==> src/rtl/fp32_divider.sv <==
// Multi-cycle IEEE754 single-precision divider (res = op1 / op2), restoring mantissa divide, RNE, denormals flushed.
// Latency: done 31 edges after start (2 for special operands); ready ignored while busy.
module fp32_divider #(
    parameter logic [31:0] NAN_VALUE = 32'h7FFFFFFF,
    parameter int          QBITS     = 26
) (
    input  logic        clk,
    input  logic        rst,
    input  logic        ready,
    input  logic [31:0] op1,
    input  logic [31:0] op2,
    output logic [31:0] res,
    output logic        done,
    output logic        busy
);

    localparam int CNT_W = $clog2(QBITS);
    localparam logic [CNT_W-1:0] LAST_ITER = CNT_W'(QBITS - 1);

    typedef enum logic [2:0] {
        ST_IDLE,
        ST_CHECK,
        ST_DIV,
        ST_NORM,
        ST_ROUND,
        ST_PACK,
        ST_FINISH
    } state_t;

    state_t             state;
    logic               s1, s2, sign;
    logic [7:0]         e1, e2;
    logic [22:0]        f1, f2;
    logic signed [9:0]  exp;
    logic [25:0]        rem;
    logic [23:0]        dvs;
    logic [QBITS-1:0]   q;
    logic [CNT_W-1:0]   count;
    logic [22:0]        frac;
    logic               g, st;
    logic [31:0]        result;

    logic nan1, nan2, inf1, inf2, zero1, zero2, num1;
    logic is_nan, is_inf, is_zero;
    logic               ge;
    logic [25:0]        diff;
    logic [23:0]        frac_inc;
    logic               round_up;
    logic signed [9:0]  exp_start;

    always_comb begin
        nan1  = (e1 == 8'hFF) && (f1 != 23'd0);
        nan2  = (e2 == 8'hFF) && (f2 != 23'd0);
        inf1  = (e1 == 8'hFF) && (f1 == 23'd0);
        inf2  = (e2 == 8'hFF) && (f2 == 23'd0);
        zero1 = (e1 == 8'd0);
        zero2 = (e2 == 8'd0);
        num1  = !nan1 && !inf1 && !zero1;
        // Tests are evaluated in priority order in ST_CHECK
        is_nan  = nan1 || nan2 || (zero1 && zero2) || (inf1 && inf2);
        is_inf  = inf1 || (num1 && zero2);
        is_zero = zero1 || (num1 && inf2);
        exp_start = $signed({2'b00, e1}) - $signed({2'b00, e2}) + 10'sd127;

        ge   = (rem >= {2'b00, dvs});
        diff = rem - {2'b00, dvs};

        frac_inc = {1'b0, frac} + 24'd1;
        round_up = g && (st || frac[0]);
    end

    always_ff @(posedge clk or posedge rst) begin
        if (rst) begin
            state  <= ST_IDLE;
            res    <= 32'd0;
            done   <= 1'b0;
            busy   <= 1'b0;
            s1     <= 1'b0;
            s2     <= 1'b0;
            sign   <= 1'b0;
            e1     <= 8'd0;
            e2     <= 8'd0;
            f1     <= 23'd0;
            f2     <= 23'd0;
            exp    <= 10'sd0;
            rem    <= 26'd0;
            dvs    <= 24'd0;
            q      <= '0;
            count  <= '0;
            frac   <= 23'd0;
            g      <= 1'b0;
            st     <= 1'b0;
            result <= 32'd0;
        end else begin
            case (state)
                ST_IDLE: begin
                    done <= 1'b0;
                    if (ready) begin
                        {s1, e1, f1} <= op1;
                        {s2, e2, f2} <= op2;
                        busy  <= 1'b1;
                        state <= ST_CHECK;
                    end
                end
                ST_CHECK: begin
                    sign <= s1 ^ s2;
                    if (is_nan) begin
                        result <= NAN_VALUE;
                        state  <= ST_FINISH;
                    end else if (is_inf) begin
                        result <= {s1 ^ s2, 8'hFF, 23'd0};
                        state  <= ST_FINISH;
                    end else if (is_zero) begin
                        result <= {s1 ^ s2, 31'd0};
                        state  <= ST_FINISH;
                    end else begin
                        exp   <= exp_start;
                        rem   <= {3'b001, f1};
                        dvs   <= {1'b1, f2};
                        q     <= '0;
                        count <= '0;
                        state <= ST_DIV;
                    end
                end
                ST_DIV: begin
                    // rem stays below 2*dvs, so the shifted value always fits in 26 bits
                    rem   <= (ge ? diff : rem) << 1;
                    q     <= {q[QBITS-2:0], ge};
                    count <= count + 1'b1;
                    if (count == LAST_ITER)
                        state <= ST_NORM;
                end
                ST_NORM: begin
                    if (q[25]) begin
                        frac <= q[24:2];
                        g    <= q[1];
                        st   <= q[0] || (rem != 26'd0);
                    end else begin
                        frac <= q[23:1];
                        g    <= q[0];
                        st   <= (rem != 26'd0);
                        exp  <= exp - 10'sd1;
                    end
                    state <= ST_ROUND;
                end
                ST_ROUND: begin
                    if (round_up) begin
                        frac <= frac_inc[22:0];
                        if (frac_inc[23])
                            exp <= exp + 10'sd1;
                    end
                    state <= ST_PACK;
                end
                ST_PACK: begin
                    if (exp >= 10'sd255)
                        result <= {sign, 8'hFF, 23'd0};
                    else if (exp <= 10'sd0)
                        result <= {sign, 31'd0};
                    else
                        result <= {sign, exp[7:0], frac};
                    state <= ST_FINISH;
                end
                ST_FINISH: begin
                    res   <= result;
                    done  <= 1'b1;
                    busy  <= 1'b0;
                    state <= ST_IDLE;
                end
                default: state <= ST_IDLE;
            endcase
        end
    end

endmodule

==> config.mk <==
export PLATFORM = asap7
export DESIGN_NAME = fp32_divider
export DESIGN_NICKNAME = d
export VERILOG_FILES = /design/src/rtl/fp32_divider.sv
export SDC_FILE = /design/constraint.sdc
export NUM_CORES = 1
export LEC_CHECK = 0
export BUFFER_PORTS_ARGS = -buffer_cell BUFx4_ASAP7_75t_R
export CORE_MARGIN = 1
export CORE_UTILIZATION = 48
export CORNER = WC
export DETAILED_ROUTE_END_ITERATION = 16
export PLACE_DENSITY_LB_ADDON = 0.1
export SYNTH_ARGS = -nofsm -noshare
export SYNTH_HDL_FRONTEND = slang
export SYNTH_SLANG_ARGS = --single-unit
==> constraint.sdc <==
# times in ps, capacitances in fF
create_clock -name clk -period 4400 [get_ports clk]
set_input_delay 1100 -clock clk [delete_from_list [all_inputs] [get_ports clk]]
set_output_delay 1100 -clock clk [all_outputs]
set_load 5 [all_outputs]
== After elaboration in Yosys (flattened, before gate mapping) ==
Index checks and enable logic that the tools add are counted.

* Bits in registers: 250

* Add/subtract/negate cells: 7
* $lt $le $gt $ge: 3
* Equality and inequality tests: 18
* Mux-type cells: 40
* Bitwise logic cells: 4
* Reduce and logical (&&, ||, !) cells: 42

{| class="wikitable"
|+ Operators with widths
! cell !! number
|-
| 2-to-1 mux 26 bit || 6
|-
| one-hot mux 26 bit (2 select lines) || 2
|-
| 2-to-1 mux 32 bit || 3
|-
| one-hot mux 32 bit (2 select lines) || 1
|-
| 2-to-1 mux 31 bit || 2
|-
| 2-to-1 mux 10 bit || 6
|-
| zero test 23 bit || 2
|-
| 2-to-1 mux 23 bit || 2
|-
| one-hot mux 23 bit (2 select lines) || 1
|-
| nonzero test 23 bit || 2
|-
| one-hot mux 10 bit (3 select lines) || 1
|-
| greater-or-equal comparator 26 x 24 -> 1 bit || 1
|-
| nonzero test 26 bit || 1
|-
| 2-to-1 mux 25 bit || 1
|-
| subtractor 25 x 24 -> 25 bit || 1
|-
| adder 23 x 1 -> 24 bit, second input constant || 1
|-
| one-hot mux 3 bit (6 select lines) || 1
|-
| == test 8 bit, second input constant || 2
|-
| zero test 8 bit || 2
|-
| inequality test 2 bit, second input constant || 8
|-
| 2-to-1 mux 3 bit || 5
|-
| 2-to-1 mux 5 bit || 3
|-
| logical AND 1 bit || 11
|-
| adder 10 x 2 -> 10 bit, second input constant || 1
|-
| 24 further kinds || 48
|}

== Longest topological paths before layout ==
Gate-level depths: netlist of run 1.

* Word-level depth: 11
* Gate-level depth with buffers: 15
* Depth with buffers taken out: 15

== Least setup slack after synthesis of run 1 ==
Ideal clock, no wire load.

* Path kind: input to register
* From: input port ready
* To: register e2[3]
* Library setup time: 34.1 ps
* Arrival time: 1,308.1 ps
* Setup slack: 3,057.8 ps
* Cell stages on the path: 6
* Cells stage by stage: NAND2x1 -> OR2x2 -> BUFx2 -> BUFx2 -> NAND2x1 -> OA21x2

* Longest elaborated chain between the ends: 1

{| class="wikitable"
|+ Ends and longest elaborated chain
! item !! line !! text
|-
| from (decl) || 9 || <nowiki>input logic ready,</nowiki>
|-
| AND reduction 2 bit (no source line) || - ||
|-
| to (signal assigned) || 100 || <nowiki>{s2, e2, f2} <= op2;</nowiki>
|-
| to (decl) || 32 || <nowiki>logic [7:0] e1, e2;</nowiki>
|}

No other way between the ends.
A chain may end at the register's enable or synchronous reset.

== Worst setup path in the final report of run 1 ==
* From: input port ready
* To: register f1[18]

* Longest elaborated chain between the ends: 1

{| class="wikitable"
|+ Ends and longest elaborated chain
! item !! line !! text
|-
| AND reduction 2 bit (no source line) || - ||
|-
| to (signal assigned) || 99 || <nowiki>{s1, e1, f1} <= op1;</nowiki>
|-
| to (decl) || 33 || <nowiki>logic [22:0] f1, f2;</nowiki>
|}

No other way between the ends.

==> impl_metrics.csv, run 1 <==
group,metric,value,unit
synthesis,synth.most_common_cell,"DFFASRHQNx1",
worst_setup_path,cp-start-kind,"input pin",
routing,routedWlPerCell,2.311,microns
min_path,hold_class,"register to register",
final_layout,utilization,54.08,%
clock_network,cts_tree,"built",
clock_network,numCtsBuffers,17,
die,placementRows,79,
clock_network,cts_hold_buffers,0,
worst_setup_path,rrSetupSlack,3400,ps
timing,report.final.slew_viol_count,0,
worst_setup_path,cp_slowest_cell,"BUFx5",
global_route,grt_first_pass_wirelength,7315,microns
routing,routed_wl,4621,microns
global_route,grt.total_usage,9.899,%
power_and_ir_drop,p_leak,2395,nW
final_layout,areaGrowthSynthToFinish,11.48,%
outcome,status,"finished, final reports clean",
worst_setup_path,r2r_cells,11,
synthesis,synthTopCellsByArea,"DFFASRHQNx1, OA21x2, NAND2x1",
synthesis,yosys_most_used_dff,"DFFASRHQNx1",
clock_network,cts_sinks,250,
timing,tns,0,ps
timing,relSlewSlack,23.86,%
worst_setup_path,cp_slowest_stage_delay,137,ps
die,coreArea,457.3,sq um
placed_design,dpl_cell_area,240.9,sq um
synthesis,netlist.area_leader.share,42.72,%
worst_setup_path,end_kind,"register",
power_and_ir_drop,irDropWorstVdd,943.5,uV
worst_setup_path,cp_cell_sequence,"BUFx4, NAND2x1, OR2x2, BUFx3, BUFx5, OA21x2",
worst_setup_path,path_depth,6,
timing,hold_violations,0,
worst_setup_path,worstSetupPathType,"input pin to register",
synthesis,syn_avg_cell_area,0.1426,sq um
die,initial_core_util,48.51,%
synthesis,synth_compound_area_share,25.29,%
routing,drc,0,
synthesis,synth_simple_gate_area_share,18.64,%
synthesis,synth-xor-area-share,6.001,%
worst_setup_path,worstPathArrival,1629,ps
final_layout,design_area,247.3,sq um
final_layout,antenna_cells,0,
worst_setup_path,crit_start,"ready",
timing,fin_crit_sh,35.12,%
die,io-pin-count,101,
synthesis,yosysSeqAreaShare,42.72,%
clock_network,cts-root-buf,"BUFx8",
synthesis,synth_comb_area_leader,"compound AO/OA/AOI/OAI gates",
clock_network,htree_levels,1,
synthesis,synth_fa_ha_area_share,1.190,%
synthesis,ys_types,39,
synthesis,yosysTopAreaCell,"DFFASRHQNx1",
synthesis,async_reset_ff_share,100.0,%
global_route,grt_max_degree,74,
timing,timing.hold.ws,83.93,ps
power_and_ir_drop,powerDensity,1477,nW/um^2
synthesis,synthTopCellsByCount,"DFFASRHQNx1, NAND2x1, OA21x2",
clock_network,postCtsResizedCells,0,
synthesis,syn-cell-area,221.8,sq um
final_layout,fillers,2430,
placed_design,io_buffers,100,
timing,tightestPinTransition,243.6,ps
clock_network,clock_path_buffers,3,
die,chipWidth,23.50,microns
worst_setup_path,critPathCapture,"f1[18]",
worst_setup_path,cp_top_family,"buffers and inverters",
final_layout,drive_gt1_share,31.05,%
synthesis,ys_ff_latch,250,
placed_design,gp_congestion,0.5821,
min_path,min_path_cells,1,
die,die_y,23.50,microns
synthesis,ys_warn_count,1,
routing,vias,15422,
timing,final-setup-viol-count,0,
die,die_area,552.1,sq um
worst_setup_path,r2r-end,"result[9]",
clock_network,clock_latency,123,ps
timing,rsz0062_at_grt,"no",
final_layout,nets,1902,
worst_setup_path,critPathMaxFanout,71,
routing,vias_per_cell,7.711,
timing,clock.fmax,0.6471,GHz
routing,drtAntennaViolNets,0,
timing,period_needed,1545,ps
worst_setup_path,crit_buf_inv,3,
placed_design,dpl.hpwl,3286,microns
worst_setup_path,cp.required,4483,ps
worst_setup_path,regToRegStartpoint,"frac[0]",
routing,drt_pass1_iterations,6,
clock_network,post-cts-setup-buffers,0,
global_route,grt-ovfl-total,0,
run,cap_viol_max_count,0,
routing,drtIter0Drc,396,
timing,finalClockSkew,12.03,ps
global_route,grt_pass1_vias,13887,
synthesis,postSynthCellCount,1556,
clock_network,cts.clk_slew.worst_paths,22,ps
-- cell type report --
type,instances,area [sq um],share of cell area (%)
repair buffers,116,11.61,4.693
clock inverters,6,0.5686,0.2299
multi-input cells,1070,113.4,45.85
inverters,128,5.642,2.282
tie cells,250,10.94,4.422
flip-flops and latches,250,94.77,38.32
well taps,158,4.607,1.863
clock buffers,22,5.774,2.335
-- cells in the final DEF (no fill, tap or decap), types with 13 or more instances in the layout --
cell type / n
DFFASRHQNx1: 250
TIEHIx1: 250
NAND2x1: 160
OA21x2: 153
INVx1: 127
AO21x1: 113
BUFx4: 100
AND2x2: 70
OA211x2: 70
XNOR2x2: 67
OR3x1: 63
AOI21x1: 63
AND3x1: 62
OAI21x1: 50
OR2x2: 25
AND4x1: 23
NOR2x1: 19
MAJx2: 17
XOR2x2: 16
BUFx16f: 14
AO32x1: 13
-- routing by layer --
| layer | vias up | GRT usage, % | wire (microns) |
|---|---|---|---|
| M4 | 82 | 1.543 | 344 |
| M6 | 0 | 0 | 0 |
| M1 | 5677 | - | - |
| M2 | 8872 | 24.58 | 1840 |
| M5 | 0 | 1.441 | 80 |
| M7 | - | 0 | 0 |
| M3 | 791 | 20.72 | 2355 |
-- power by group --
part           internal (W)  total [W]  switching (W)
clock             0.0000220  0.0000414      0.0000193
sequential        0.0000839   0.000112      0.0000273
combinational      0.000111   0.000212      0.0000995
total              0.000217   0.000365       0.000146
-- logic make-up (layout without fill, tap and decap cells) --
family / after synthesis / in the layout
compound gates: 511 / 511
xor+xnor: 83 / 83
buf+inv: 235 / 272
fa+ha+maj: 19 / 19
simple gates: 457 / 457
flops: 250 / 250
other cells: 1 / 250
-- state kept, by name (all words and copies together) (netlist names), 3 cells and up --
| register | flops |
|---|---|
| res | 32 |
| result | 32 |
| q | 26 |
| rem | 26 |
| dvs | 24 |
| f1 | 23 |
| f2 | 23 |
| frac | 23 |
| exp | 10 |
| e1 | 8 |
| e2 | 8 |
| count | 5 |
| state | 3 |
-- metrics by stage --
step / setup WS, ps / total power, W / std cells
after floorplan: 2086 / 0.0003004 / 1805
after global placement: 2762 / 0.0003227 / 1972
after detailed placement: 2757 / 0.0003243 / 1972
after CTS: 2878 / 0.0003658 / 2000
after global routing: 2850 / 0.0003792 / 2000
final: 2855 / 0.0003652 / 2000
-- worst min path at each step --
stage,startpoint,endpoint
final,busy,busy
after global routing,busy,busy
after CTS,busy,busy
after detailed placement,busy,busy
after global placement,busy,busy
after floorplan,st,st
Power figures use the tool's default switching activity.
==> inputs of run 2 (changes only) <==
clock period = 1447 ps   (was 4400 ps; I/O delays follow)
==> run 2 against run 1 <==
  * Clock-buffer cell count rose by 1
  * Via count down 1.5%
  * Clock skew is 0.70 ps higher
  * Critical path depth increased by 5
  * Register-to-register slack worse by 3000 ps
  * Worst setup slack lost 2400 ps
  * Sequential share of layout area is essentially flat
  * Combinational power increased to 3.0 times the previous value
  * Routed wire length decreased by 0.15%
==> impl_metrics.csv, run 2 (synthesis gave the netlist of run 1 again) <==
group,metric,value,unit
outcome,status,"finished, final reports clean",
final_layout,nets,1901,
timing,hold_violations,0,
global_route,grt_max_degree,79,
global_route,grt.total_usage,9.883,%
run,cap_viol_max_count,0,
worst_setup_path,cp_slowest_cell,"DFFASRHQNx1",
worst_setup_path,cp.required,1552,ps
timing,clock.fmax,0.9794,GHz
routing,drtIter0Drc,513,
min_path,hold_class,"register to register",
routing,drt_pass1_iterations,4,
min_path,min_path_cells,1,
power_and_ir_drop,irDropWorstVdd,2439,uV
clock_network,clock_latency,123,ps
clock_network,post-cts-setup-buffers,0,
worst_setup_path,critPathMaxFanout,49,
final_layout,areaGrowthSynthToFinish,11.43,%
global_route,grt_first_pass_wirelength,7265,microns
clock_network,cts-root-buf,"BUFx8",
final_layout,antenna_cells,0,
worst_setup_path,cp_cell_sequence,"OR3x1, OR4x1, OR5x1, OR3x1, AOI221x1, BUFx2, AND2x4, BUFx2, NAND2x1, OA211x2, AO21x1",
die,placementRows,79,
die,chipWidth,23.50,microns
clock_network,cts.clk_slew.worst_paths,21,ps
timing,tightestPinTransition,271.2,ps
routing,routedWlPerCell,2.308,microns
timing,period_needed,1021,ps
worst_setup_path,crit_buf_inv,2,
power_and_ir_drop,p_leak,2393,nW
worst_setup_path,end_kind,"register",
final_layout,drive_gt1_share,31.02,%
timing,fin_crit_sh,70.56,%
worst_setup_path,path_depth,11,
worst_setup_path,cp-start-kind,"register",
timing,relSlewSlack,15.26,%
worst_setup_path,cp_top_family,"simple AND/OR/NAND/NOR gates",
clock_network,htree_levels,1,
clock_network,cts_hold_buffers,0,
die,die_area,552.1,sq um
final_layout,final_cells,1999,
final_layout,final_cell_mix,"DFFASRHQNx1, TIEHIx1, NAND2x1",
global_route,grt-ovfl-total,0,
clock_network,clock_path_buffers,3,
placed_design,io_buffers,100,
clock_network,numCtsBuffers,17,
placed_design,dp_cells,1971,
timing,finalClockSkew,12.74,ps
routing,drc,0,
power_and_ir_drop,powerDensity,4459,nW/um^2
power_and_ir_drop,power,0.001102,W
clock_network,cts_sinks,250,
die,coreArea,457.3,sq um
final_layout,largest_registers,"res: 32 flops, result: 32 flops",
global_route,grt_pass1_vias,13706,
worst_setup_path,worstPathArrival,1126,ps
timing,final-setup-viol-count,0,
die,io-pin-count,101,
routing,vias,15198,
placed_design,dpl.hpwl,3311,microns
final_layout,fillers,2425,
worst_setup_path,cp_slowest_stage_delay,128,ps
timing,tns,0,ps
clock_network,cts_tree,"built",
clock_network,postCtsResizedCells,0,
die,initial_core_util,48.51,%
die,die_y,23.50,microns
placed_design,gp_congestion,0.6021,
timing,report.final.slew_viol_count,0,
routing,vias_per_cell,7.603,
worst_setup_path,worstSetupPathType,"register to register",
routing,drtAntennaViolNets,0,
routing,routed_wl,4614,microns
worst_setup_path,r2r_cells,11,
timing,rsz0062_at_grt,"no",
[run 2: final cells by class]
type / instances / area (sq um) / area share (%)
clock buffers: 23 / 5.847 / 2.365
clock inverters: 5 / 0.4374 / 0.1770
well taps: 158 / 4.607 / 1.864
flip-flops and latches: 250 / 94.77 / 38.34
inverters: 128 / 5.672 / 2.295
repair buffers: 115 / 11.52 / 4.660
tie cells: 250 / 10.94 / 4.424
multi-input cells: 1070 / 113.4 / 45.87
[run 2: per-stage QoR]
step	area (sq um)	setup slack, ps	util [%]	hold slack (ps)
2_1_floorplan	232.7	492.0	-	79.51
3_3_place_gp	240.9	452.4	52.68	83.87
3_5_place_dp	240.9	444.0	52.68	84.20
4_1_cts	247.2	435.1	54.05	81.33
5_1_grt	247.2	401.1	54.05	86.36
6_report	247.2	426.0	54.05	81.96
[run 2: routing by layer]
| layer | wire, microns | GRT usage, % | vias to the layer above |
|---|---|---|---|
| M6 | 0 | 0 | 0 |
| M3 | 2381 | 20.97 | 749 |
| M7 | 0 | 0 | - |
| M1 | - | - | 5675 |
| M4 | 334 | 1.842 | 86 |
| M5 | 91 | 1.297 | 0 |
| M2 | 1806 | 24.04 | 8688 |
[run 2: worst register-to-register path, stage by stage, from the launching register on]
cell,delay (ps)
DFFASRHQNx1,128
OR3x1,78
OR4x1,82
OR5x1,97
OR3x1,81
AOI221x1,34
BUFx2,118
AND2x4,116
BUFx2,138
NAND2x1,37
OA211x2,63
AO21x1,35
[run 2: worst paths after layout]
check,from,endpoint,slack (ps)
worst max-delay path,frac[0],rem[2],426
worst min-delay path,q[19],q[20],82
worst max register to register,frac[0],rem[2],426
worst min register to register,q[19],q[20],82
max in group asynchronous,rst,e2[2],907
min in group asynchronous,rst,q[14],289
[run 2: where the power goes]
group	switching, W	internal, W	total [W]
Clock	0.0000571	0.0000669	0.000124
Combinational	0.000300	0.000337	0.000638
Sequential	0.0000840	0.000255	0.000340
==> inputs of run 3 (changes only) <==
clock period = 865 ps   (was 1447 ps; I/O delays follow)
==> run 3 against run 2 <==
  * Maximum frequency is 27% higher
  * Final area is 0.54% higher
  * Global-route usage hardly changed
  * Clock power is 72% higher
  * Sequential power is 66% higher
  * Worst setup slack worse by 370 ps
  * Clock skew hardly changed
  * Die area stayed put
  * Via count is 0.22% higher
  * Highest routed layer unchanged
==> impl_metrics.csv, run 3 (synthesis gave the netlist of run 1 again) <==
group,metric,value,unit
clock_network,htree_levels,1,
power_and_ir_drop,p_leak,2421,nW
final_layout,drive_gt1_share,31.50,%
power_and_ir_drop,swShare,40.10,%
global_route,grt-ovfl-total,0,
min_path,min_path_cells,1,
timing,period_needed,805.1,ps
final_layout,areaGrowthSynthToFinish,12.03,%
power_and_ir_drop,powerDensity,7465,nW/um^2
timing,finalClockSkew,12.71,ps
worst_setup_path,worstSetupPathType,"register to register",
timing,timing.final.ws_setup,59.86,ps
die,placementRows,79,
clock_network,cts_tree,"built",
routing,vias_per_cell,7.571,
final_layout,nets,1913,
final_layout,largest_registers,"res: 32 flops, result: 32 flops",
worst_setup_path,cp_slowest_cell,"BUFx2",
clock_network,cts_hold_buffers,0,
timing,rsz0062_at_grt,"no",
clock_network,postCtsResizedCells,0,
timing,hold_violations,0,
final_layout,final_cell_mix,"DFFASRHQNx1, TIEHIx1, NAND2x1",
clock_network,post-cts-setup-buffers,0,
routing,drc,0,
routing,routedWlPerCell,2.294,microns
worst_setup_path,cp-start-kind,"register",
worst_setup_path,worstPathArrival,891,ps
worst_setup_path,r2r_cells,8,
worst_setup_path,cp_slowest_stage_delay,127,ps
timing,report.final.slew_viol_count,0,
run,cap_viol_max_count,0,
power_and_ir_drop,p_sw,0.0007438,W
power_and_ir_drop,p_int,0.001109,W
min_path,hold_class,"register to register",
worst_setup_path,crit_path_frequent_cell,"OR3x1",
worst_setup_path,end_kind,"register",
clock_network,cts_sinks,250,
routing,vias,15232,
die,die_area,552.1,sq um
power_and_ir_drop,p_seq_share,30.4,%
timing,clock.fmax,1.242,GHz
final_layout,antenna_cells,0,
power_and_ir_drop,irDropWorstVdd,3762,uV
power_and_ir_drop,clkPwrFrac,11.5,%
worst_setup_path,regToRegStartpoint,"frac[1]",
worst_setup_path,crit_buf_inv,1,
die,coreArea,457.3,sq um
min_path,hold-path-endpoint,"q[7]",
power_and_ir_drop,p_comb_share,58.1,%
die,die_y,23.50,microns
timing,tns,0,ps
global_route,grt.total_usage,9.884,%
routing,drtIter0Drc,471,
global_route,grt_max_degree,83,
clock_network,numCtsBuffers,17,
global_route,grt_pass1_vias,13640,
clock_network,clock_latency,123,ps
routing,drt_pass1_iterations,4,
routing,routed_wl,4616,microns
final_layout,design_area,248.5,sq um
placed_design,io_buffers,100,
placed_design,dp_slack,70.15,ps
min_path,hp-start,"q[6]",
worst_setup_path,critPathMaxFanout,33,
die,chipWidth,23.50,microns
timing,final-setup-viol-count,0,
worst_setup_path,r2r-end,"rem[3]",
timing,tightestPinTransition,257.0,ps
worst_setup_path,cp_cell_sequence,"OR3x1, OR4x1, OR5x1, OR3x1, AOI221x1, BUFx2, AO21x1, OA21x2",
placed_design,dpl_cell_area,242.0,sq um
timing,relSlewSlack,19.70,%
timing,fin_crit_sh,93.08,%
die,io-pin-count,101,
clock_network,cts.clk_slew.worst_paths,22,ps
placed_design,dpl.hpwl,3342,microns
worst_setup_path,cp.required,951,ps
clock_network,clock_path_buffers,3,
clock_network,cts-root-buf,"BUFx8",
placed_design,gp_congestion,0.5776,
worst_setup_path,rrSetupSlack,60,ps
outcome,status,"finished, final reports clean",
global_route,grt_first_pass_wirelength,7274,microns
worst_setup_path,cp_top_family,"simple AND/OR/NAND/NOR gates",
die,initial_core_util,48.51,%
routing,drtAntennaViolNets,0,
-- run 3: metrics by stage --
| step | power (W) | util, % | cells | hold slack, ps |
|---|---|---|---|---|
| final | 0.001855 | 54.35 | 2012 | 82.52 |
| after global routing | 0.001927 | 54.35 | 2012 | 85.32 |
| after CTS | 0.001859 | 54.35 | 2012 | 81.55 |
| after detailed placement | 0.001645 | 52.92 | 1983 | 85.48 |
| after global placement | 0.001637 | 52.92 | 1983 | 83.10 |
| after floorplan | 0.001516 | - | 1805 | 79.51 |
-- run 3: worst max-delay path by stage --
| stage | startpoint | slack (ps) | endpoint | cells past startpoint |
|---|---|---|---|---|
| 2_1_floorplan | rst | 55 | busy | 1 |
| 3_3_place_gp | frac[1] | 76 | rem[22] | 8 |
| 3_5_place_dp | frac[1] | 70 | rem[3] | 8 |
| 4_1_cts | frac[1] | 65 | rem[3] | 8 |
| 5_1_grt | frac[1] | 41 | rem[3] | 8 |
| 6_report | frac[1] | 60 | rem[3] | 8 |
-- run 3: final cells by class --
cell class                 instances  area, sq um
timing repair buffer             127        12.60
clock inverter                     7       0.6707
inverter                         128        5.672
multi-input combinational       1070        113.4
tie                              250        10.94
clock buffer                      22        5.876
sequential                       250        94.77
fill                            2412        208.8
tap                              158        4.607
-- run 3: metal layers --
layer	vias to the layer above	wire, microns	global-route usage (%)
M1	5700	-	-
M2	8722	1800	24.42
M3	732	2399	20.88
M4	78	326	1.522
M5	0	91	1.326
M6	0	0	0
M7	-	0	0
-- run 3: power by group through the flow --
stage | logic, W | registers [W] | clock network [W]
floorplan | 0.000991 | 0.000525 | 0
global placement | 0.00107 | 0.000570 | 0
detailed placement | 0.00108 | 0.000570 | 0
CTS | 0.00108 | 0.000565 | 0.000216
global route | 0.00113 | 0.000575 | 0.000225
finish | 0.00108 | 0.000565 | 0.000213
-- run 3: worst register-to-register path, stage by stage, from the launching register on --
cell         delay [ps]
DFFASRHQNx1         115
OR3x1                74
OR4x1                82
OR5x1                97
OR3x1                62
AOI221x1             56
BUFx2               127
AO21x1              103
OA21x2               56
